**config.mk**
```make
export PLATFORM = ihp-sg13g2
export DESIGN_NAME = pcie_lane_parker_flat
export DESIGN_NICKNAME = d
export VERILOG_FILES = /design/src/rtl/pcie_park_pkg.sv /design/src/rtl/pcie_lane_parker_if.sv /design/src/rtl/pcie_park_lane.sv /design/src/rtl/pcie_lane_parker.sv /design/src/flat_wrapper.sv
export SDC_FILE = /design/constraint.sdc
export NUM_CORES = 1
export LEC_CHECK = 0
export CELL_PAD_IN_SITES_DETAIL_PLACEMENT = 1
export CELL_PAD_IN_SITES_GLOBAL_PLACEMENT = 2
export CORE_UTILIZATION = 46
export DETAILED_ROUTE_END_ITERATION = 8
export DONT_BUFFER_PORTS = 1
export GPL_ROUTABILITY_DRIVEN = 0
export HOLD_SLACK_MARGIN = 0.08
export PLACE_DENSITY = 0.83
export SLEW_MARGIN = 10
export SYNTH_ARGS = -nofsm -noshare
export SYNTH_HDL_FRONTEND = slang
export SYNTH_SLANG_ARGS = --single-unit
```
**constraint.sdc**
```tcl
create_clock -name CLK -period 1.67 [get_ports CLK]
set_input_delay 0.334 -clock CLK [delete_from_list [all_inputs] [get_ports CLK]]
set_output_delay 0.334 -clock CLK [all_outputs]
set_load 0.02 [all_outputs]
```
**src/rtl/pcie_park_pkg.sv**
```systemverilog
// Shared types and constants for the PCIe lane parker: FSM states, PRBS7 shape, per-lane seed.
package pcie_park_pkg;

  typedef enum logic [1:0] {
    HOLD   = 2'd0,
    IDLE   = 2'd1,
    PARKED = 2'd2
  } park_state_e;

  localparam int PRBS_W     = 7;
  localparam int PRBS_TAP_A = 6;
  localparam int PRBS_TAP_B = 5;

  // Lane index offset by one so no lane ever starts in the all-zero lock-up state.
  function automatic logic [PRBS_W-1:0] prbs_seed(input int lane);
    return PRBS_W'(lane + 1);
  endfunction

endpackage

```
**src/rtl/pcie_lane_parker_if.sv**
```systemverilog
// Pin-side bundle of the lane parker; loopback_en exists only when PCIE_PARK_LOOPBACK_EN is defined.
interface pcie_lane_parker_if #(
  parameter int LANES = 1
);

  logic             CLK_GATE;
  logic             clear_act;
  logic [LANES-1:0] rxp_in;
  logic [LANES-1:0] rxn_in;
  logic [LANES-1:0] txp_out;
  logic [LANES-1:0] txn_out;
  logic             parked;
  logic [LANES-1:0] rx_active;
`ifdef PCIE_PARK_LOOPBACK_EN
  logic             loopback_en;
`endif

  modport master (
`ifdef PCIE_PARK_LOOPBACK_EN
    output loopback_en,
`endif
    output CLK_GATE,
    output clear_act,
    output rxp_in,
    output rxn_in,
    input  txp_out,
    input  txn_out,
    input  parked,
    input  rx_active
  );

  modport slave (
`ifdef PCIE_PARK_LOOPBACK_EN
    input  loopback_en,
`endif
    input  CLK_GATE,
    input  clear_act,
    input  rxp_in,
    input  rxn_in,
    output txp_out,
    output txn_out,
    output parked,
    output rx_active
  );

endinterface

```
**src/rtl/pcie_park_lane.sv**
```systemverilog
// One parked lane: RX synchroniser and saturating edge counter, PRBS7 keep-alive, registered TX pair.
// TX follows the PRBS while parked (or synced RX when lb_en_i), otherwise holds electrical idle.
module pcie_park_lane
  import pcie_park_pkg::*;
#(
  parameter int LANE_IDX   = 0,
  parameter int CNT_W      = 8,
  parameter int ACT_THRESH = 4
) (
  input  logic clk,
  input  logic rst_n,
  input  logic park_i,
  input  logic gate_i,
  input  logic clear_i,
  input  logic lb_en_i,
  input  logic rxp_i,
  input  logic rxn_i,
  output logic txp_o,
  output logic txn_o,
  output logic rx_active_o
);

  localparam logic [CNT_W-1:0]  CNT_MAX = {CNT_W{1'b1}};
  localparam logic [CNT_W-1:0]  THRESH  = CNT_W'(ACT_THRESH);
  localparam logic [PRBS_W-1:0] SEED    = prbs_seed(LANE_IDX);

  logic              rxp_s1_q, rxp_s2_q, rxp_prev_q;
  logic              rxn_s1_q, rxn_s2_q;
  logic [CNT_W-1:0]  cnt_q, cnt_d;
  logic [PRBS_W-1:0] prbs_q, prbs_d;
  logic              txp_q, txp_d;
  logic              txn_q, txn_d;
  logic              rx_edge;
  logic              prbs_bit;

  always_comb begin
    rx_edge  = rxp_s2_q ^ rxp_prev_q;
    prbs_bit = prbs_q[PRBS_TAP_A] ^ prbs_q[PRBS_TAP_B];

    // A clear on the same edge as a detected transition drops that transition.
    cnt_d = cnt_q;
    if (clear_i) begin
      cnt_d = '0;
    end else if (rx_edge && (cnt_q != CNT_MAX)) begin
      cnt_d = cnt_q + CNT_W'(1);
    end

    prbs_d = prbs_q;
    txp_d  = txp_q;
    txn_d  = txn_q;
    if (!park_i) begin
      txp_d = 1'b0;
      txn_d = 1'b0;
    end else begin
      if (gate_i) begin
        prbs_d = {prbs_q[PRBS_W-2:0], prbs_bit};
      end
      if (lb_en_i) begin
        txp_d = rxp_s2_q;
        txn_d = rxn_s2_q;
      end else if (gate_i) begin
        txp_d = prbs_bit;
        txn_d = ~prbs_bit;
      end
    end
  end

  always_ff @(posedge clk or negedge rst_n) begin
    if (!rst_n) begin
      rxp_s1_q   <= 1'b0;
      rxp_s2_q   <= 1'b0;
      rxp_prev_q <= 1'b0;
      rxn_s1_q   <= 1'b0;
      rxn_s2_q   <= 1'b0;
      cnt_q      <= '0;
      prbs_q     <= SEED;
      txp_q      <= 1'b0;
      txn_q      <= 1'b0;
    end else begin
      rxp_s1_q   <= rxp_i;
      rxp_s2_q   <= rxp_s1_q;
      rxp_prev_q <= rxp_s2_q;
      rxn_s1_q   <= rxn_i;
      rxn_s2_q   <= rxn_s1_q;
      cnt_q      <= cnt_d;
      prbs_q     <= prbs_d;
      txp_q      <= txp_d;
      txn_q      <= txn_d;
    end
  end

  assign txp_o       = txp_q;
  assign txn_o       = txn_q;
  assign rx_active_o = (cnt_q >= THRESH);

endmodule

```
**src/rtl/pcie_lane_parker.sv**
```systemverilog
// Terminates unused PCIe lanes: HOLD -> IDLE -> PARKED sequencer driving one pcie_park_lane per lane.
// Optional PCIE_PARK_LOOPBACK_EN adds loopback_en (RX-to-TX echo while parked).
module pcie_lane_parker
  import pcie_park_pkg::*;
#(
  parameter int LANES           = 1,
  parameter int RST_HOLD_CYCLES = 16,
  parameter int IDLE_CYCLES     = 64,
  parameter int CNT_W           = 8,
  parameter int ACT_THRESH      = 4
) (
  input  logic               CLK,
  input  logic               RST_N,
  pcie_lane_parker_if.slave  bus
);

  localparam int PH_MAX = (RST_HOLD_CYCLES > IDLE_CYCLES) ? RST_HOLD_CYCLES : IDLE_CYCLES;
  localparam int PH_W   = (PH_MAX > 1) ? $clog2(PH_MAX) : 1;
  localparam logic [PH_W-1:0] HOLD_LAST = PH_W'(RST_HOLD_CYCLES - 1);
  localparam logic [PH_W-1:0] IDLE_LAST = PH_W'(IDLE_CYCLES - 1);

  park_state_e      state_q, state_d;
  logic [PH_W-1:0]  ph_q, ph_d;
  logic             park_w;
  logic             lb_en_w;
  logic [LANES-1:0] txp_w, txn_w, act_w;

  always_comb begin
    state_d = state_q;
    ph_d    = ph_q;
    case (state_q)
      HOLD: begin
        if (ph_q == HOLD_LAST) begin
          state_d = IDLE;
          ph_d    = '0;
        end else begin
          ph_d = ph_q + PH_W'(1);
        end
      end
      IDLE: begin
        if (ph_q == IDLE_LAST) begin
          state_d = PARKED;
          ph_d    = '0;
        end else begin
          ph_d = ph_q + PH_W'(1);
        end
      end
      PARKED: begin
        state_d = PARKED;
      end
      default: begin
        state_d = HOLD;
        ph_d    = '0;
      end
    endcase
  end

  always_ff @(posedge CLK or negedge RST_N) begin
    if (!RST_N) begin
      state_q <= HOLD;
      ph_q    <= '0;
    end else begin
      state_q <= state_d;
      ph_q    <= ph_d;
    end
  end

  assign park_w = (state_q == PARKED);

`ifdef PCIE_PARK_LOOPBACK_EN
  assign lb_en_w = bus.loopback_en;
`else
  assign lb_en_w = 1'b0;
`endif

  for (genvar i = 0; i < LANES; i++) begin : g_lane
    pcie_park_lane #(
      .LANE_IDX   (i),
      .CNT_W      (CNT_W),
      .ACT_THRESH (ACT_THRESH)
    ) u_lane (
      .clk         (CLK),
      .rst_n       (RST_N),
      .park_i      (park_w),
      .gate_i      (bus.CLK_GATE),
      .clear_i     (bus.clear_act),
      .lb_en_i     (lb_en_w),
      .rxp_i       (bus.rxp_in[i]),
      .rxn_i       (bus.rxn_in[i]),
      .txp_o       (txp_w[i]),
      .txn_o       (txn_w[i]),
      .rx_active_o (act_w[i])
    );
  end

  assign bus.txp_out   = txp_w;
  assign bus.txn_out   = txn_w;
  assign bus.rx_active = act_w;
  assign bus.parked    = park_w;

endmodule

```
**src/flat_wrapper.sv**
```systemverilog
// flat-port wrapper written by rule: the top's interface ports become plain ports
module pcie_lane_parker_flat import pcie_park_pkg::*;
#(
  parameter int LANES           = 1,
  parameter int RST_HOLD_CYCLES = 16,
  parameter int IDLE_CYCLES     = 64,
  parameter int CNT_W           = 8,
  parameter int ACT_THRESH      = 4
)
  (CLK, RST_N, bus_CLK_GATE, bus_clear_act, bus_rxp_in, bus_rxn_in, bus_txp_out, bus_txn_out, bus_parked, bus_rx_active);
  pcie_lane_parker_if #(.LANES(LANES)) bus_i ();
  input  logic CLK;
  input  logic RST_N;
  input wire logic [$bits(bus_i.CLK_GATE)-1:0] bus_CLK_GATE;
  input wire logic [$bits(bus_i.clear_act)-1:0] bus_clear_act;
  input wire logic [$bits(bus_i.rxp_in)-1:0] bus_rxp_in;
  input wire logic [$bits(bus_i.rxn_in)-1:0] bus_rxn_in;
  output wire logic [$bits(bus_i.txp_out)-1:0] bus_txp_out;
  output wire logic [$bits(bus_i.txn_out)-1:0] bus_txn_out;
  output wire logic [$bits(bus_i.parked)-1:0] bus_parked;
  output wire logic [$bits(bus_i.rx_active)-1:0] bus_rx_active;
  assign bus_i.CLK_GATE = bus_CLK_GATE;
  assign bus_i.clear_act = bus_clear_act;
  assign bus_i.rxp_in = bus_rxp_in;
  assign bus_i.rxn_in = bus_rxn_in;
  assign bus_txp_out = bus_i.txp_out;
  assign bus_txn_out = bus_i.txn_out;
  assign bus_parked = bus_i.parked;
  assign bus_rx_active = bus_i.rx_active;
  pcie_lane_parker #(.LANES(LANES), .RST_HOLD_CYCLES(RST_HOLD_CYCLES), .IDLE_CYCLES(IDLE_CYCLES), .CNT_W(CNT_W), .ACT_THRESH(ACT_THRESH)) u_core (.CLK(CLK), .RST_N(RST_N), .bus(bus_i));
endmodule
```
**ihp-sg13g2_excerpts/config.mk**
```make
# Excerpt of ihp-sg13g2/config.mk
# The design's config.mk overrides what is set with ?=.
export DONT_USE_CELLS += \
sg13g2_lgcp_1 \
sg13g2_sighold \
sg13g2_slgcp_1 \
sg13g2_dfrbp_2
export IO_PLACER_V ?= Metal2
export IO_PLACER_H ?= Metal3
export CORE_MARGIN ?= 17.5
export PLACE_DENSITY ?= 0.65
export MIN_ROUTING_LAYER    ?= Metal2
export MAX_ROUTING_LAYER    ?= Metal5
```
**ihp-sg13g2_excerpts/tech.lef**
```lef
# Excerpt of ihp-sg13g2/lef/sg13g2_tech.lef
LAYER Metal2
  TYPE ROUTING ;
  DIRECTION VERTICAL ;
  PITCH 0.48 ;
  WIDTH 0.20 ;
END Metal2
LAYER Metal3
  TYPE ROUTING ;
  DIRECTION HORIZONTAL ;
  PITCH 0.42 ;
  WIDTH 0.20 ;
END Metal3
LAYER Metal4
  TYPE ROUTING ;
  DIRECTION VERTICAL ;
  PITCH 0.48 ;
  WIDTH 0.20 ;
END Metal4
LAYER Metal5
  TYPE ROUTING ;
  DIRECTION HORIZONTAL ;
  PITCH 0.42 ;
  WIDTH 0.20 ;
END Metal5
# Excerpt of ihp-sg13g2/lef/sg13g2_stdcell.lef
SITE CoreSite
  CLASS CORE ;
  SIZE 0.48 BY 3.78 ;
END CoreSite
```
**ihp-sg13g2_excerpts/setRC.tcl**
```tcl
# Excerpt of ihp-sg13g2/setRC.tcl
# Resistance in kohm and capacitance in pF, per um of wire. Final timing uses extracted values instead.
set_layer_rc -layer Metal2 -resistance 2.53519E-03 -capacitance 1.69121E-04
set_layer_rc -layer Metal3 -resistance 1.54329E-03 -capacitance 1.82832E-04
set_layer_rc -layer Metal4 -resistance 6.31424E-04 -capacitance 1.66454E-04
set_layer_rc -layer Metal5 -resistance 6.84051E-04 -capacitance 8.57431E-05
set_wire_rc -signal -resistance 2.07259E-03 -capacitance 1.73072E-04
set_wire_rc -clock -resistance 2.48603E-03 -capacitance 1.44812E-04
```
**ihp-sg13g2_excerpts/cells.lib**
```liberty
/* An excerpt, not the whole library; the values are those that the flow read. It holds, for a
   selection of cell families, the type with the most total area after synthesis (run 1). It also
   covers part of the worst setup path after layout (run 1). Some of that path's arcs have their
   delay table, in full. Further tables are examples, with their first few index points only.
   Everything else is left out. */
/* ihp-sg13g2/lib/sg13g2_stdcell_typ_1p20V_25C.lib */
library (sg13g2_stdcell_typ_1p20V_25C) {
  delay_model : table_lookup;
  capacitive_load_unit (1,pf);
  leakage_power_unit : "1pW";
  time_unit : "1ns";
  voltage_unit : "1V";
  nom_temperature : 25;
  nom_voltage : 1.2;
  operating_conditions (sg13g2_stdcell_typ_1p20V_25C) {
    process : 1;
    temperature : 25;
    voltage : 1.2;
  }
  power_lut_template (POWER_7x7ds1) {
    variable_1 : input_transition_time;
    variable_2 : total_output_net_capacitance;
  }
  lu_table_template (TIMING_DELAY_7x7ds1) {
    variable_1 : input_net_transition;
    variable_2 : total_output_net_capacitance;
  }
  power_lut_template (passive_POWER_7x1ds1) {
    variable_1 : input_transition_time;
  }
  cell (sg13g2_buf_1) {
    area : 7.2576;
    pin (X) {
      direction : "output";
      function : "A";
      max_capacitance : 0.3;
      timing () {
        related_pin : "A";
        timing_sense : positive_unate;
        timing_type : combinational;
        cell_rise (TIMING_DELAY_7x7ds1) {
          index_1 ("0.0186, 0.0966, 0.174, 0.3294, 0.6408, 1.263, 2.5074");
          index_2 ("0.001, 0.0234, 0.039, 0.0648, 0.108, 0.18, 0.3");
          values ( \
            "0.0497009, 0.115315, 0.158891, 0.230819, 0.350969, 0.551218, 0.884669", \
            "0.0829743, 0.149228, 0.192875, 0.26469, 0.385024, 0.585176, 0.91895", \
            "0.103788, 0.170779, 0.214343, 0.286279, 0.406452, 0.606907, 0.940268", \
            "0.132908, 0.202704, 0.246186, 0.317797, 0.437829, 0.63809, 0.971759", \
            "0.172056, 0.249008, 0.292117, 0.363637, 0.483223, 0.683356, 1.01661", \
            "0.224761, 0.315172, 0.358203, 0.429152, 0.5489, 0.747993, 1.08054", \
            "0.295565, 0.406667, 0.45348, 0.525325, 0.64542, 0.845755, 1.1786" \
          );
        }
      }
    }
    pin (A) {
      direction : "input";
      capacitance : 0.00226339;
    }
  }
  cell (sg13g2_dfrbpq_1) {
    area : 48.9888;
    cell_leakage_power : 510.516;
    pin (Q) {
      direction : "output";
      function : "IQ";
      max_capacitance : 0.3;
      timing () {
        related_pin : "CLK";
        timing_sense : non_unate;
        timing_type : rising_edge;
        cell_rise (TIMING_DELAY_7x7ds1) {
          index_1 ("0.0186, 0.0966, 0.174, 0.3294, 0.6408, 1.263, 2.5074");
          index_2 ("0.001, 0.0234, 0.039, 0.0648, 0.108, 0.18, 0.3");
          values ( \
            "0.156312, 0.221556, 0.264872, 0.336742, 0.456284, 0.655461, 0.98727", \
            "0.193883, 0.259702, 0.303134, 0.374646, 0.494267, 0.693571, 1.02603", \
            "0.219552, 0.28525, 0.328671, 0.400172, 0.519756, 0.718981, 1.05283", \
            "0.258003, 0.323679, 0.367198, 0.438686, 0.558207, 0.75734, 1.0894", \
            "0.313349, 0.378983, 0.422406, 0.494019, 0.613563, 0.812697, 1.14462", \
            "0.389671, 0.455303, 0.498808, 0.570266, 0.689911, 0.889149, 1.22102", \
            "0.492522, 0.55849, 0.601935, 0.673454, 0.793027, 0.992345, 1.32417" \
          );
        }
      }
    }
    pin (CLK) {
      direction : "input";
      capacitance : 0.00276968;
      internal_power () {
        rise_power (passive_POWER_7x1ds1) {
          index_1 ("0.0186, 0.0966, 0.174");
          values ( \
            "0.0110468, 0.0106605, 0.0106869" \
          );
        }
      }
    }
    pin (D) {
      direction : "input";
      capacitance : 0.00141962;
    }
    pin (RESET_B) {
      direction : "input";
      capacitance : 0.00508666;
    }
    ff (IQ,IQN) {
      clear : "RESET_B'";
      clocked_on : "CLK";
      next_state : "D";
    }
  }
  cell (sg13g2_inv_1) {
    area : 5.4432;
    pin (Y) {
      direction : "output";
      function : "!(A)";
      max_capacitance : 0.3;
      timing () {
        related_pin : "A";
        timing_sense : negative_unate;
        timing_type : combinational;
        cell_rise (TIMING_DELAY_7x7ds1) {
          index_1 ("0.0186, 0.0966, 0.174, 0.3294, 0.6408, 1.263, 2.5074");
          index_2 ("0.001, 0.0234, 0.039, 0.0648, 0.108, 0.18, 0.3");
          values ( \
            "0.0205647, 0.0848969, 0.128137, 0.199515, 0.318905, 0.518173, 0.849492", \
            "0.0398334, 0.127379, 0.172342, 0.243951, 0.363448, 0.563548, 0.894211", \
            "0.0494593, 0.16103, 0.211237, 0.285953, 0.405855, 0.604919, 0.93662", \
            "0.06145, 0.213087, 0.276414, 0.363301, 0.491278, 0.693125, 1.02497", \
            "0.0755205, 0.288689, 0.374069, 0.487653, 0.64212, 0.86334, 1.20383", \
            "0.0904964, 0.386189, 0.508826, 0.663145, 0.869187, 1.1435, 1.52963", \
            "0.103076, 0.507299, 0.680755, 0.904929, 1.19043, 1.56201, 2.05537" \
          );
        }
      }
    }
    pin (A) {
      direction : "input";
      capacitance : 0.00286745;
    }
  }
  cell (sg13g2_mux2_1) {
    area : 18.144;
    cell_leakage_power : 246.339;
    pin (X) {
      direction : "output";
      function : "(!S*A0)+(S*A1)";
      max_capacitance : 0.3;
      internal_power () {
        related_pin : "S";
        rise_power (POWER_7x7ds1) {
          index_1 ("0.0186, 0.0966");
          index_2 ("0.001, 0.0234, 0.039");
          values ( \
            "0.00907677, 0.00945737, 0.00948487", \
            "0.00898543, 0.00934673, 0.00940513" \
          );
        }
      }
    }
    pin (A0) {
      direction : "input";
      capacitance : 0.00278055;
    }
    pin (A1) {
      direction : "input";
      capacitance : 0.00288461;
    }
    pin (S) {
      direction : "input";
      capacitance : 0.00505031;
    }
  }
  cell (sg13g2_o21ai_1) {
    area : 9.072;
    cell_leakage_power : 126.64;
    pin (Y) {
      direction : "output";
      function : "!((A1+A2)*B1)";
      max_capacitance : 0.3;
    }
    pin (A1) {
      direction : "input";
      capacitance : 0.00337155;
    }
    pin (A2) {
      direction : "input";
      capacitance : 0.0033406;
    }
    pin (B1) {
      direction : "input";
      capacitance : 0.00320963;
    }
  }
}
```
# Word-level counts from Yosys, hierarchy flattened
# Index checks and enable logic that the tools add are counted.
[op_classes]
reduce_logical = 5
mux = 12
shift = 0
n_div = 0
add_sub_neg = 2
bitwise_logic = 3
n_eq_ne = 8
mul = 0
n_lt_le_gt_ge = 1
[ops]
columns = ["op", "n"]
rows = [
  ["$pmux 6 s3", 1],
  ["$mux 8", 2],
  ["$mux 6", 2],
  ["$add 8x1->8 const B", 1],
  ["$ge 8x3->1 const B", 1],
  ["$ne 8x8->1 const B", 1],
  ["$add 6x1->6 const B", 1],
  ["$eq 6x4->1 const B", 1],
  ["$eq 6x6->1 const B", 1],
  ["$pmux 2 s3", 1],
  ["$mux 1", 4],
  ["$mux 2", 2],
  ["$ne 2x1->1 const B", 2],
  ["$reduce_and 2->1", 2],
  ["$eq 2x1->1 const B", 1],
  ["$eq 2x2->1 const B", 1],
  ["$logic_not 2->1", 1],
  ["$ne 2x2->1 const B", 1],
  ["$reduce_bool 2->1", 1],
  ["$xor 1x1->1", 2],
  ["$logic_and 1x1->1", 1],
  ["$not 1->1", 1],
]
[totals]
latchBits = 0
output_inout_bits = 4
ff_bits = 28
memories = 0
ram_bits = 0
elab_cells = 40
rom_bits = 0

# Depth between registers and ports, before layout
# Gate-level depths: netlist (run 1).
[logic_depth]
depth_word = 4
depth_mapped = 4
mapped_depth_nobuf = 4

# Cells and area by module
# A second synthesis (run 1) with hierarchy kept.
[unflattened]
cells_unflattened = 125
area_unflattened_um2 = 2398.6
[modules_own_cells]
columns = ["mod", "cells_each", "area_per_inst_um2", "n_inst"]
rows = [
  ["pcie_park_lane", 81, 1663.8, 1],
  ["pcie_lane_parker", 44, 734.8, 1],
]

# Worst setup path before layout (run 1)
# Ideal clock, no wire load.
[synth_timing]
path_type = "register to output"
start = "reg u_core.g_lane[0].u_lane.cnt_q[4]"
end = "out bus_rx_active"
path_stages_with_launch = 3
slack_ps = 790
arrival_ps = 546
required_time_ps = 1336
n_path_buf = 0
path_cell_list = "dfrbpq_1 -> nor4_1 -> nand3_1"
[synth_between]
elab_chain_len = 1
[synth_rtl]
columns = ["item", "line_no", "text"]
rows = [
  ["from (decl)", "pcie_park_lane.sv:29", "logic [CNT_W-1:0] cnt_q, cnt_d;"],
  ["from (signal assigned)", "pcie_park_lane.sv:85", "cnt_q <= cnt_d;"],
  ["$ge 8x3->1", "pcie_park_lane.sv:94", "assign rx_active_o = (cnt_q >= THRESH);"],
  ["to (decl)", "flat_wrapper.sv:21", "output wire logic [$bits(bus_i.rx_active)-1:0] bus_rx_active;"],
]
# No other way between the ends.

# Final worst setup path (run 1)
[layout_timing]
start = "reg u_core.state_q[1]"
end = "out bus_parked"
[layout_between]
elab_chain_len = 1
[layout_rtl]
columns = ["item", "line_no", "text"]
rows = [
  ["from (decl)", "pcie_lane_parker.sv:22", "park_state_e state_q, state_d;"],
  ["from (signal assigned)", "pcie_lane_parker.sv:63", "state_q <= state_d;"],
  ["$eq 2x2->1", "pcie_lane_parker.sv:68", "assign park_w = (state_q == PARKED);"],
  ["to (decl)", "flat_wrapper.sv:20", "output wire logic [$bits(bus_i.parked)-1:0] bus_parked;"],
]
# No other way between the ends.

# The excerpt's cells in the synthesized netlist (run 1)
[synth_cell_usage]
columns = ["lib_cell", "n", "total_area_um2"]
rows = [
  ["dfrbpq_1", 28, 1371.7],
  ["mux2_1", 10, 181.4],
  ["o21ai_1", 10, 90.7],
  ["inv_1", 7, 38.1],
  ["buf_1", 3, 21.8],
  ["types not in the excerpt (20)", 64, 674.9],
  ["all cells", 122, 2378.6],
]

# Worst setup path after layout (run 1), arc by arc
# Extracted parasitics: loads include the wires, and delays are computed at the effective capacitance, not at the whole load.
[layout_path_start]
path_type = "register to output"
launch_clock_arrival_ns = 0.1928
[layout_path_arcs]
columns = ["lib_cell", "pins", "edges", "wire_delay_in_ns", "in_slew_ns", "fanout", "load_cap_pF", "arc_delay_ns"]
rows = [
  ["dfrbpq_1", "CLK -> Q", "rise -> rise", 0.0000, 0.0482, 2, 0.0068, 0.1874],
  ["buf_1", "A -> X", "rise -> rise", 0.0000, 0.0380, 8, 0.0340, 0.1529],
  ["nand2b_1", "B -> Y", "rise -> fall", 0.0003, 0.1439, 5, 0.0217, 0.1776],
  ["inv_1", "A -> Y", "fall -> rise", 0.0001, 0.1486, 4, 0.0386, 0.1969],
]
[layout_path_end]
arrival_ns = 0.9088
required_time_ns = 1.3360
slack_ns = 0.4272

==> results of run 1 <==
-- synthesized netlist by cell type (4+ instances only) --
cell type	count
sg13g2_nand2_1	5
sg13g2_dfrbpq_1	28
sg13g2_nand2b_1	6
sg13g2_nand3_1	4
sg13g2_a221oi_1	4
sg13g2_mux2_1	10
sg13g2_nor2b_1	4
sg13g2_o21ai_1	10
sg13g2_a21o_1	4
sg13g2_a21oi_1	5
sg13g2_nor2_1	7
sg13g2_inv_1	7
-- routing by layer --
metal | vias up | GRT usage | part of all wire
Metal3 | 2 | 0.0714 | 0.40
Metal2 | 390 | 0.129 | 0.60
Metal5 | - | 0 | 0
Metal1 | 465 | - | -
Metal4 | 0 | 0 | 0.00057
-- worst max-delay path, stage by stage, from the launching register on --
cell and delay, ns:
sg13g2_dfrbpq_1 0.19, sg13g2_buf_1 0.15, sg13g2_nand2b_1 0.18, sg13g2_inv_1 0.20
-- power groups by stage --
stage               Combinational (mW)  Clock (mW)  Sequential, mW
CTS                             0.0158       0.254           0.906
finish                          0.0157       0.248           0.906
global route                    0.0171       0.280           0.906
floorplan                       0.0144           0           0.917
detailed placement              0.0157           0           0.918
global placement                0.0146           0           0.918
-- area by class of cell --
| cell class | count | area, sq um |
|---|---|---|
| Clock buffer | 5 | 72.6 |
| Multi-Input combinational cell | 83 | 924 |
| Sequential cell | 28 | 1370 |
| Inverter | 7 | 38.1 |
| Timing Repair Buffer | 2 | 14.5 |
| Fill cell | 302 | 2450 |
-- final timing paths --
check,startpoint,end
worst max-delay path,u_core.state_q[1],bus_parked
min in group asynchronous,RST_N,u_core.g_lane[0].u_lane.cnt_q[1]
max in group asynchronous,RST_N,u_core.g_lane[0].u_lane.prbs_q[3]
worst max register to register,u_core.state_q[1],u_core.ph_q[2]
worst min register to register,u_core.g_lane[0].u_lane.rxp_s1_q,u_core.g_lane[0].u_lane.rxp_s2_q
worst min-delay path,bus_rxp_in,u_core.g_lane[0].u_lane.rxp_s1_q
-- logic make-up (layout without fill, tap and decap cells) --
kind of cell	Yosys count	count (layout)	share of synthesized area
XOR/XNOR	3	3	0.0183
buffers and inverters	11	14	0.0351
AND/OR/NAND/NOR	46	46	0.186
AO/OA/AOI/OAI	24	24	0.108
flip-flops	28	28	0.577
multiplexers	10	10	0.0763
-- sequential cells by signal, indices dropped and copies added, names as in the netlist, 2 cells and up --
| register | flops |
|---|---|
| u_core.state_q | 2 |
| u_core.ph_q | 6 |
| u_core.g_lane.u_lane.cnt_q | 8 |
| u_core.g_lane.u_lane.prbs_q | 7 |
==> flow_summary.json, run 1 <==
{
  "status": "finished, final reports clean",
  "post_cts_resized": 0,
  "globalRouteOverflowTotal": 0,
  "share_clk_of_total_power": 0.212,
  "root_buffer": "sg13g2_buf_4",
  "timing.setup.critical_path_class": "reg -> out",
  "worst_hold_path_type": "in -> reg",
  "synth_top_cells_by_area": "sg13g2_dfrbpq_1 (58%), sg13g2_mux2_1 (7.6%), sg13g2_o21ai_1 (3.8%)",
  "dieHeight_microns": 107,
  "syn-mean-instance-area_sq_um": 19.5,
  "post_synth_instance_area_sq_mm": 0.00238,
  "start_util": 0.489,
  "cts_tree": "built",
  "post_synth_inst_count": 122,
  "synth.net_count": 128,
  "area_growth_pct": 1.75,
  "post_layout_nonfiller_instances": 125,
  "place.port_buffers": 0,
  "post-synth-top-area-cell": "sg13g2_dfrbpq_1",
  "layout.nets": 133,
  "clkSlewWorstSetupHoldPaths_ns": 0.05,
  "via_total_after_detailed_routing": 857,
  "clock-sinks": 28,
  "power_mw": 1.17,
  "dp_hpwl_microns": 2430,
  "cts_buffer_depth": 2,
  "yosysWarnings": 1,
  "worst_r2r_path_depth": 5,
  "post_route_cells_drive_above_1_share": 0.0400,
  "drv_fanout": 0,
  "leak_pwr_nw": 153,
  "placed_cell_area_sq_mm": 0.00235,
  "finalInstanceArea_sq_mm": 0.00242,
  "placeableCoreArea_sq_mm": 0.00487,
  "die-area_sq_mm": 0.0114,
  "grt_pass1_wl_microns": 5890,
  "num_tapcells": 0,
  "fin_util": 0.497,
  "maxClockFrequency_mhz": 805,
  "grt_setup_unrepaired": "false",
  "seqPwrFrac": 0.775,
  "route.antenna.remaining_nets": 0,
  "avgRoutedWirePerCell_microns": 27.9,
  "ir_worst_vdd_mv": 1.60,
  "most-common-layout-cells": "sg13g2_dfrbpq_1 (28), sg13g2_o21ai_1 (10), sg13g2_mux2_1 (10)",
  "insertedDiodeCount": 0,
  "power.share.combinational": 0.013,
  "least_setup_slack_across_all_paths_after_layout_ns": 0.427,
  "cts_inserted_buffers": 5,
  "route.detailed.drc": 0,
  "synthDominantCellAreaShare": 0.577,
  "synth.distinct_cells": 25,
  "intPower_mw": 1.02,
  "synth_top_flop_cell": "sg13g2_dfrbpq_1",
  "critPathRequiredTime_ns": 1.34,
  "net-switching-power_uw": 149,
  "grt_pass1_vias": 953,
  "dr_wl_metal3_microns": 1390,
  "critPathArrivalTime_ns": 0.91,
  "route.final.wire_length_microns": 3490,
  "fin_worst_hold_slack_ns": 0.165,
  "worst_clock_skew_ns": 0.00332,
  "fin_crit_sh": 0.744,
  "finalHoldViolCount": 0,
  "worst_slew_pin_slew_ns": 0.398,
  "clkLatencyLatePin_ns": 0.19,
  "ys_seq_area_frac": 0.577,
  "grt_antenna_before_repair": 0,
  "endpoint_kind": "primary output",
  "die_w_microns": 107,
  "metal2_wl_microns": 2090,
  "final.min_clock_period_ns": 1.24,
  "grt_start_max_net_pins": 29,
  "slew_headroom": 0.841,
  "io_pins": 10,
  "synthesis_stage_register_bit_count": 28,
  "power.switching_fraction": 0.128,
  "reg2reg_setup_slack_ns": 0.68,
  "global_route.usage.total": 0.0484,
  "vias_per_cell": 6.86,
  "placedCellCount": 120,
  "metal4_wirelength_microns": 2,
  "drt-initial-drc-count": 57,
  "setup-violations-final": 0,
  "drv_cap": 0,
  "post_cts_setup_bufs": 0,
  "layout_commonest_cell": "sg13g2_dfrbpq_1",
  "setup-tns-final_ns": 0,
  "placement_rows": 18,
  "detail_route.first_pass.iterations": 4,
  "drv_slew": 0,
  "whs_path_depth": 0,
  "critPathMaxFanout": 8,
  "critPathLaunchType": "flip-flop",
  "power_density_mw_per_mm2": 483,
  "htree_num_levels": 2,
  "cts_hold_repair.buffers": 0,
  "post-place-ws_ns": 0.624
}
No activity file was read; power rests on OpenSTA's default activity.
==> run 2, diff against run 1 <==
--- a/config.mk
+++ b/config.mk
@@ -7,12 +7,12 @@
 export LEC_CHECK = 0
 export CELL_PAD_IN_SITES_DETAIL_PLACEMENT = 1
 export CELL_PAD_IN_SITES_GLOBAL_PLACEMENT = 2
-export CORE_UTILIZATION = 46
+export CORE_UTILIZATION = 39
 export DETAILED_ROUTE_END_ITERATION = 8
 export DONT_BUFFER_PORTS = 1
 export GPL_ROUTABILITY_DRIVEN = 0
 export HOLD_SLACK_MARGIN = 0.08
-export PLACE_DENSITY = 0.83
+export PLACE_DENSITY = 0.74
 export SLEW_MARGIN = 10
 export SYNTH_ARGS = -nofsm -noshare
 export SYNTH_HDL_FRONTEND = slang
==> constraint.sdc (replaced) <==
create_clock -name CLK -period 1.13 [get_ports CLK]
set_input_delay 0.226 -clock CLK [delete_from_list [all_inputs] [get_ports CLK]]
set_output_delay 0.226 -clock CLK [all_outputs]
set_load 0.02 [all_outputs]
==> flow_summary.json, run 2 (synthesis gave the netlist of run 1 again) <==
{
  "worst_clock_skew_ns": 0.00437,
  "vias_per_cell": 7.07,
  "num_tapcells": 0,
  "insertedDiodeCount": 0,
  "least_setup_slack_across_all_paths_after_layout_ns": 0.0852,
  "power_density_mw_per_mm2": 698,
  "drv_cap": 0,
  "final.min_clock_period_ns": 1.04,
  "dp_hpwl_microns": 2350,
  "layout_top_registers": "u_core.g_lane.u_lane.cnt_q (8), u_core.g_lane.u_lane.prbs_q (7), u_core.ph_q (6)",
  "grt_start_max_net_pins": 29,
  "grt_pass1_vias": 987,
  "dieHeight_microns": 113,
  "finalHoldViolCount": 0,
  "layout.nets": 137,
  "area_growth_pct": 4.58,
  "cts_buffer_depth": 2,
  "drv_fanout": 0,
  "endpoint_kind": "primary output",
  "most-common-layout-cells": "sg13g2_dfrbpq_1 (28), sg13g2_o21ai_1 (10), sg13g2_mux2_1 (10)",
  "setup-tns-final_ns": 0,
  "via_total_after_detailed_routing": 912,
  "grt_setup_unrepaired": "false",
  "post-place-ws_ns": 0.164,
  "power_mw": 1.74,
  "htree_num_levels": 2,
  "root_buffer": "sg13g2_buf_4",
  "io_pins": 10,
  "route.antenna.remaining_nets": 0,
  "avgRoutedWirePerCell_microns": 27.5,
  "placement_rows": 20,
  "cts_tree": "built",
  "fin_util": 0.423,
  "largest_register_ff_count": 8,
  "die_w_microns": 113,
  "clkLatencyLatePin_ns": 0.20,
  "dr_wl_metal3_microns": 1580,
  "post_route_cells_drive_above_1_share": 0.0465,
  "worst_hold_path_type": "in -> async",
  "status": "finished, final reports clean",
  "metal4_wirelength_microns": 41,
  "grt_pass1_wl_microns": 5960,
  "critPathRequiredTime_ns": 0.90,
  "die-area_sq_mm": 0.0128,
  "detail_route.first_pass.iterations": 4,
  "start_util": 0.405,
  "drt-initial-drc-count": 27,
  "top_register_by_number_of_flip_flops": "u_core.g_lane.u_lane.cnt_q",
  "grt_antenna_before_repair": 0,
  "maxClockFrequency_mhz": 957,
  "cts_inserted_buffers": 5,
  "clkSlewWorstSetupHoldPaths_ns": 0.05,
  "worst_r2r_path_depth": 3,
  "global_route.usage.total": 0.0424,
  "drv_slew": 0,
  "placeableCoreArea_sq_mm": 0.00588,
  "setup-violations-final": 0,
  "critPathLaunchType": "flip-flop",
  "place.port_buffers": 0,
  "slew_headroom": 0.897,
  "critPathArrivalTime_ns": 0.82,
  "critPathMaxFanout": 8,
  "fin_worst_hold_slack_ns": 0.123,
  "clock-sinks": 28,
  "route.final.wire_length_microns": 3550,
  "ir_worst_vdd_mv": 4.02,
  "globalRouteOverflowTotal": 0,
  "worst_slew_pin_slew_ns": 0.258,
  "leak_pwr_nw": 212,
  "metal2_wl_microns": 1930,
  "layout_commonest_cell": "sg13g2_dfrbpq_1",
  "route.detailed.drc": 0,
  "timing.setup.critical_path_class": "reg -> out",
  "fin_crit_sh": 0.925
}
[run 2: critical path: stages, from the launching register on]
cell,delay [ns]
sg13g2_dfrbpq_1,0.25
sg13g2_nor4_2,0.15
sg13g2_nand3_1,0.22
[run 2: final timing paths]
check	start	end	slack (ns)
setup reg to reg	u_core.g_lane[0].u_lane.rxp_s2_q	u_core.g_lane[0].u_lane.cnt_q[6]	0.11
max in group asynchronous	RST_N	u_core.g_lane[0].u_lane.prbs_q[5]	0.98
hold reg to reg	u_core.g_lane[0].u_lane.rxp_s1_q	u_core.g_lane[0].u_lane.rxp_s2_q	0.20
setup / recovery	u_core.g_lane[0].u_lane.cnt_q[4]	bus_rx_active	0.09
hold / removal	RST_N	u_core.ph_q[2]	0.12
min in group CLK	bus_CLK_GATE	u_core.g_lane[0].u_lane.txn_o	0.15
[run 2: cell type report]
type	instances	area (sq um)
clock buffer	5	72.6
fill	389	3390
inverter	7	38.1
multi-input combinational	83	934
sequential	28	1370
timing repair buffer	6	70.8
[run 2: report_power, final]
group	total, mW	internal (mW)	switching (mW)
combinational	0.0297	0.0179	0.0119
clock	0.367	0.164	0.202
sequential	1.34	1.33	0.00709
[run 2: what timing repair did]
item	in CTS	in global routing
hold endpoints to repair	2	3
endpoints found under the setup margin	0	1
resized for setup	0	1
setup buffers	0	0
hold buffers	2	1
[run 2: layer usage]
metal	vias up	track usage	share of wire
Metal4	0	0	0.012
Metal2	427	0.106	0.54
Metal1	475	-	-
Metal3	10	0.0685	0.45
Metal5	-	0	0
[run 2: through the flow]
step	area [sq um]	cells
after detailed placement	2360	121
after CTS	2460	128
final	2490	129
after global routing	2490	129
after global placement	2360	121
after floorplan	2380	122
==> run 3, diff against run 2 <==
--- a/config.mk
+++ b/config.mk
@@ -13,6 +13,7 @@
 export GPL_ROUTABILITY_DRIVEN = 0
 export HOLD_SLACK_MARGIN = 0.08
 export PLACE_DENSITY = 0.74
+export REMOVE_ABC_BUFFERS = 1
 export SLEW_MARGIN = 10
 export SYNTH_ARGS = -nofsm -noshare
 export SYNTH_HDL_FRONTEND = slang
==> flow_summary.json, run 3 (synthesis gave the netlist of run 1 again) <==
{
  "slew_headroom": 0.900,
  "critPathMaxFanout": 5,
  "io_pins": 10,
  "placement_rows": 20,
  "maxClockFrequency_mhz": 969,
  "drt-initial-drc-count": 77,
  "worst_hold_path_type": "in -> async",
  "globalRoutemetal4Util": 0,
  "worst_slew_pin_slew_ns": 0.250,
  "net-switching-power_uw": 222,
  "intPower_mw": 1.51,
  "route.detailed.drc": 0,
  "endpoint_kind": "primary output",
  "grt_start_max_net_pins": 29,
  "finalHoldViolCount": 0,
  "worst_path_largest_cell_delay_ns": 0.23,
  "status": "finished, final reports clean",
  "area_growth_pct": 4.42,
  "worst_clock_skew_ns": 0.00573,
  "fin_crit_sh": 0.913,
  "via_total_after_detailed_routing": 908,
  "slowest_stage": "sg13g2_dfrbpq_1",
  "drv_cap": 0,
  "detail_route.first_pass.iterations": 4,
  "place.port_buffers": 0,
  "post_route_cells_drive_above_1_share": 0.0625,
  "drv_fanout": 0,
  "globalRouteOverflowTotal": 0,
  "insertedDiodeCount": 0,
  "route.antenna.remaining_nets": 0,
  "fin_util": 0.423,
  "die_w_microns": 113,
  "grt_pass1_vias": 975,
  "grt_util_metal2": 0.117,
  "seqPwrFrac": 0.772,
  "timing.setup.critical_path_class": "reg -> out",
  "setup-violations-final": 0,
  "most-common-layout-cells": "sg13g2_dfrbpq_1 (27), sg13g2_o21ai_1 (10), sg13g2_mux2_1 (10)",
  "htree_num_levels": 2,
  "largest_register_ff_count": 8,
  "crit_chain": "nor4_2 > nand3_1",
  "root_buffer": "sg13g2_buf_4",
  "dp_hpwl_microns": 2390,
  "die-area_sq_mm": 0.0128,
  "grt_pass1_wl_microns": 6010,
  "routing_layer_with_the_top_usage_in_global_route": "Metal2",
  "critPathRequiredTime_ns": 0.90,
  "start_util": 0.405,
  "layout_top_registers": "u_core.g_lane.u_lane.cnt_q (8), u_core.g_lane.u_lane.prbs_q (7), u_core.ph_q (6)",
  "power_mw": 1.74,
  "route.final.wire_length_microns": 3560,
  "fin_worst_hold_slack_ns": 0.126,
  "power.share.combinational": 0.017,
  "cts_tree": "built",
  "timing.critical_path.buf_inv": 0,
  "setup-tns-final_ns": 0,
  "clock-sinks": 28,
  "cts_inserted_buffers": 5,
  "top_register_by_number_of_flip_flops": "u_core.g_lane.u_lane.cnt_q",
  "clkLatencyLatePin_ns": 0.19,
  "vias_per_cell": 7.09,
  "critPathLaunchType": "flip-flop",
  "global_route.usage.total": 0.0430,
  "grt_setup_unrepaired": "false",
  "leak_pwr_nw": 213,
  "power.switching_fraction": 0.128,
  "cp_top_family": "simple AND/OR/NAND/NOR gates",
  "dieHeight_microns": 113,
  "critPathArrivalTime_ns": 0.81,
  "grt_antenna_before_repair": 0,
  "use_metal3": 0.0622,
  "drv_slew": 0,
  "cts_buffer_depth": 2,
  "num_tapcells": 0,
  "placeableCoreArea_sq_mm": 0.00588,
  "avgRoutedWirePerCell_microns": 27.8,
  "ir_worst_vdd_mv": 3.21,
  "power_density_mw_per_mm2": 699,
  "clkSlewWorstSetupHoldPaths_ns": 0.05,
  "layout.nets": 136,
  "share_clk_of_total_power": 0.211,
  "final.min_clock_period_ns": 1.03,
  "layout_commonest_cell": "sg13g2_dfrbpq_1",
  "post_cts_setup_bufs": 0
}
-- run 3: changes by cell type in the layout (fill, tap and decap cells not counted) --
cell             previous run  this run
sg13g2_dfrbpq_2             0         1
sg13g2_inv_2                0         1
sg13g2_buf_1                3         2
sg13g2_inv_1                7         6
sg13g2_dfrbpq_1            28        27
-- run 3: final cells by class --
| type | instances | area (sq um) |
|---|---|---|
| clock buffers | 5 | 72.6 |
| flip-flops and latches | 28 | 1370 |
| inverters | 7 | 39.9 |
| repair buffers | 5 | 63.5 |
| fillers | 390 | 3390 |
| multi-input cells | 83 | 934 |
-- run 3: power groups by stage --
stage / Combinational, mW / Clock [mW] / Sequential (mW)
CTS: 0.0270 / 0.384 / 1.34
finish: 0.0297 / 0.367 / 1.34
floorplan: 0.0190 / 0 / 1.36
global placement: 0.0212 / 0 / 1.36
global route: 0.0321 / 0.424 / 1.34
detailed placement: 0.0223 / 0 / 1.36
-- run 3: per-layer routing --
metal	up-vias	part of all wire	routed length, microns
Metal2	428	0.57	2040
Metal3	9	0.42	1480
Metal4	0	0.011	40
Metal5	-	0	0
Metal1	471	-	-
-- run 3: path summary, 6_finish.rpt --
| path | from | endpoint | slack (ns) | cells past startpoint |
|---|---|---|---|---|
| worst max-delay path | u_core.g_lane[0].u_lane.cnt_q[2] | bus_rx_active | 0.1 | 2 |
| worst min-delay path | RST_N | u_core.state_q[0] | 0.13 | 0 |
| worst max register to register | u_core.g_lane[0].u_lane.rxp_s2_q | u_core.g_lane[0].u_lane.cnt_q[6] | 0.13 | 3 |
| worst min register to register | u_core.g_lane[0].u_lane.rxp_s1_q | u_core.g_lane[0].u_lane.rxp_s2_q | 0.20 | 0 |
| max in group asynchronous | RST_N | u_core.g_lane[0].u_lane.prbs_q[4] | 0.98 | 0 |
| min in group CLK | bus_CLK_GATE | u_core.g_lane[0].u_lane.txn_o | 0.15 | 2 |
-- run 3: through the flow --
stage               worst slack (ns)  cell area [sq um]  instances
CTS                           0.0255               2450        127
detailed placement             0.141               2350        120
global placement               0.198               2350        120
global route                  0.0117               2480        128
floorplan                      0.206               2330        118
finish                        0.0985               2480        128
-- run 3: what timing repair did --
item / in CTS / in global routing
hold buffers: 2 / 1
endpoints found under the hold margin: 3 / 2
resized for setup: 0 / 3
endpoints found under the setup margin: 0 / 2
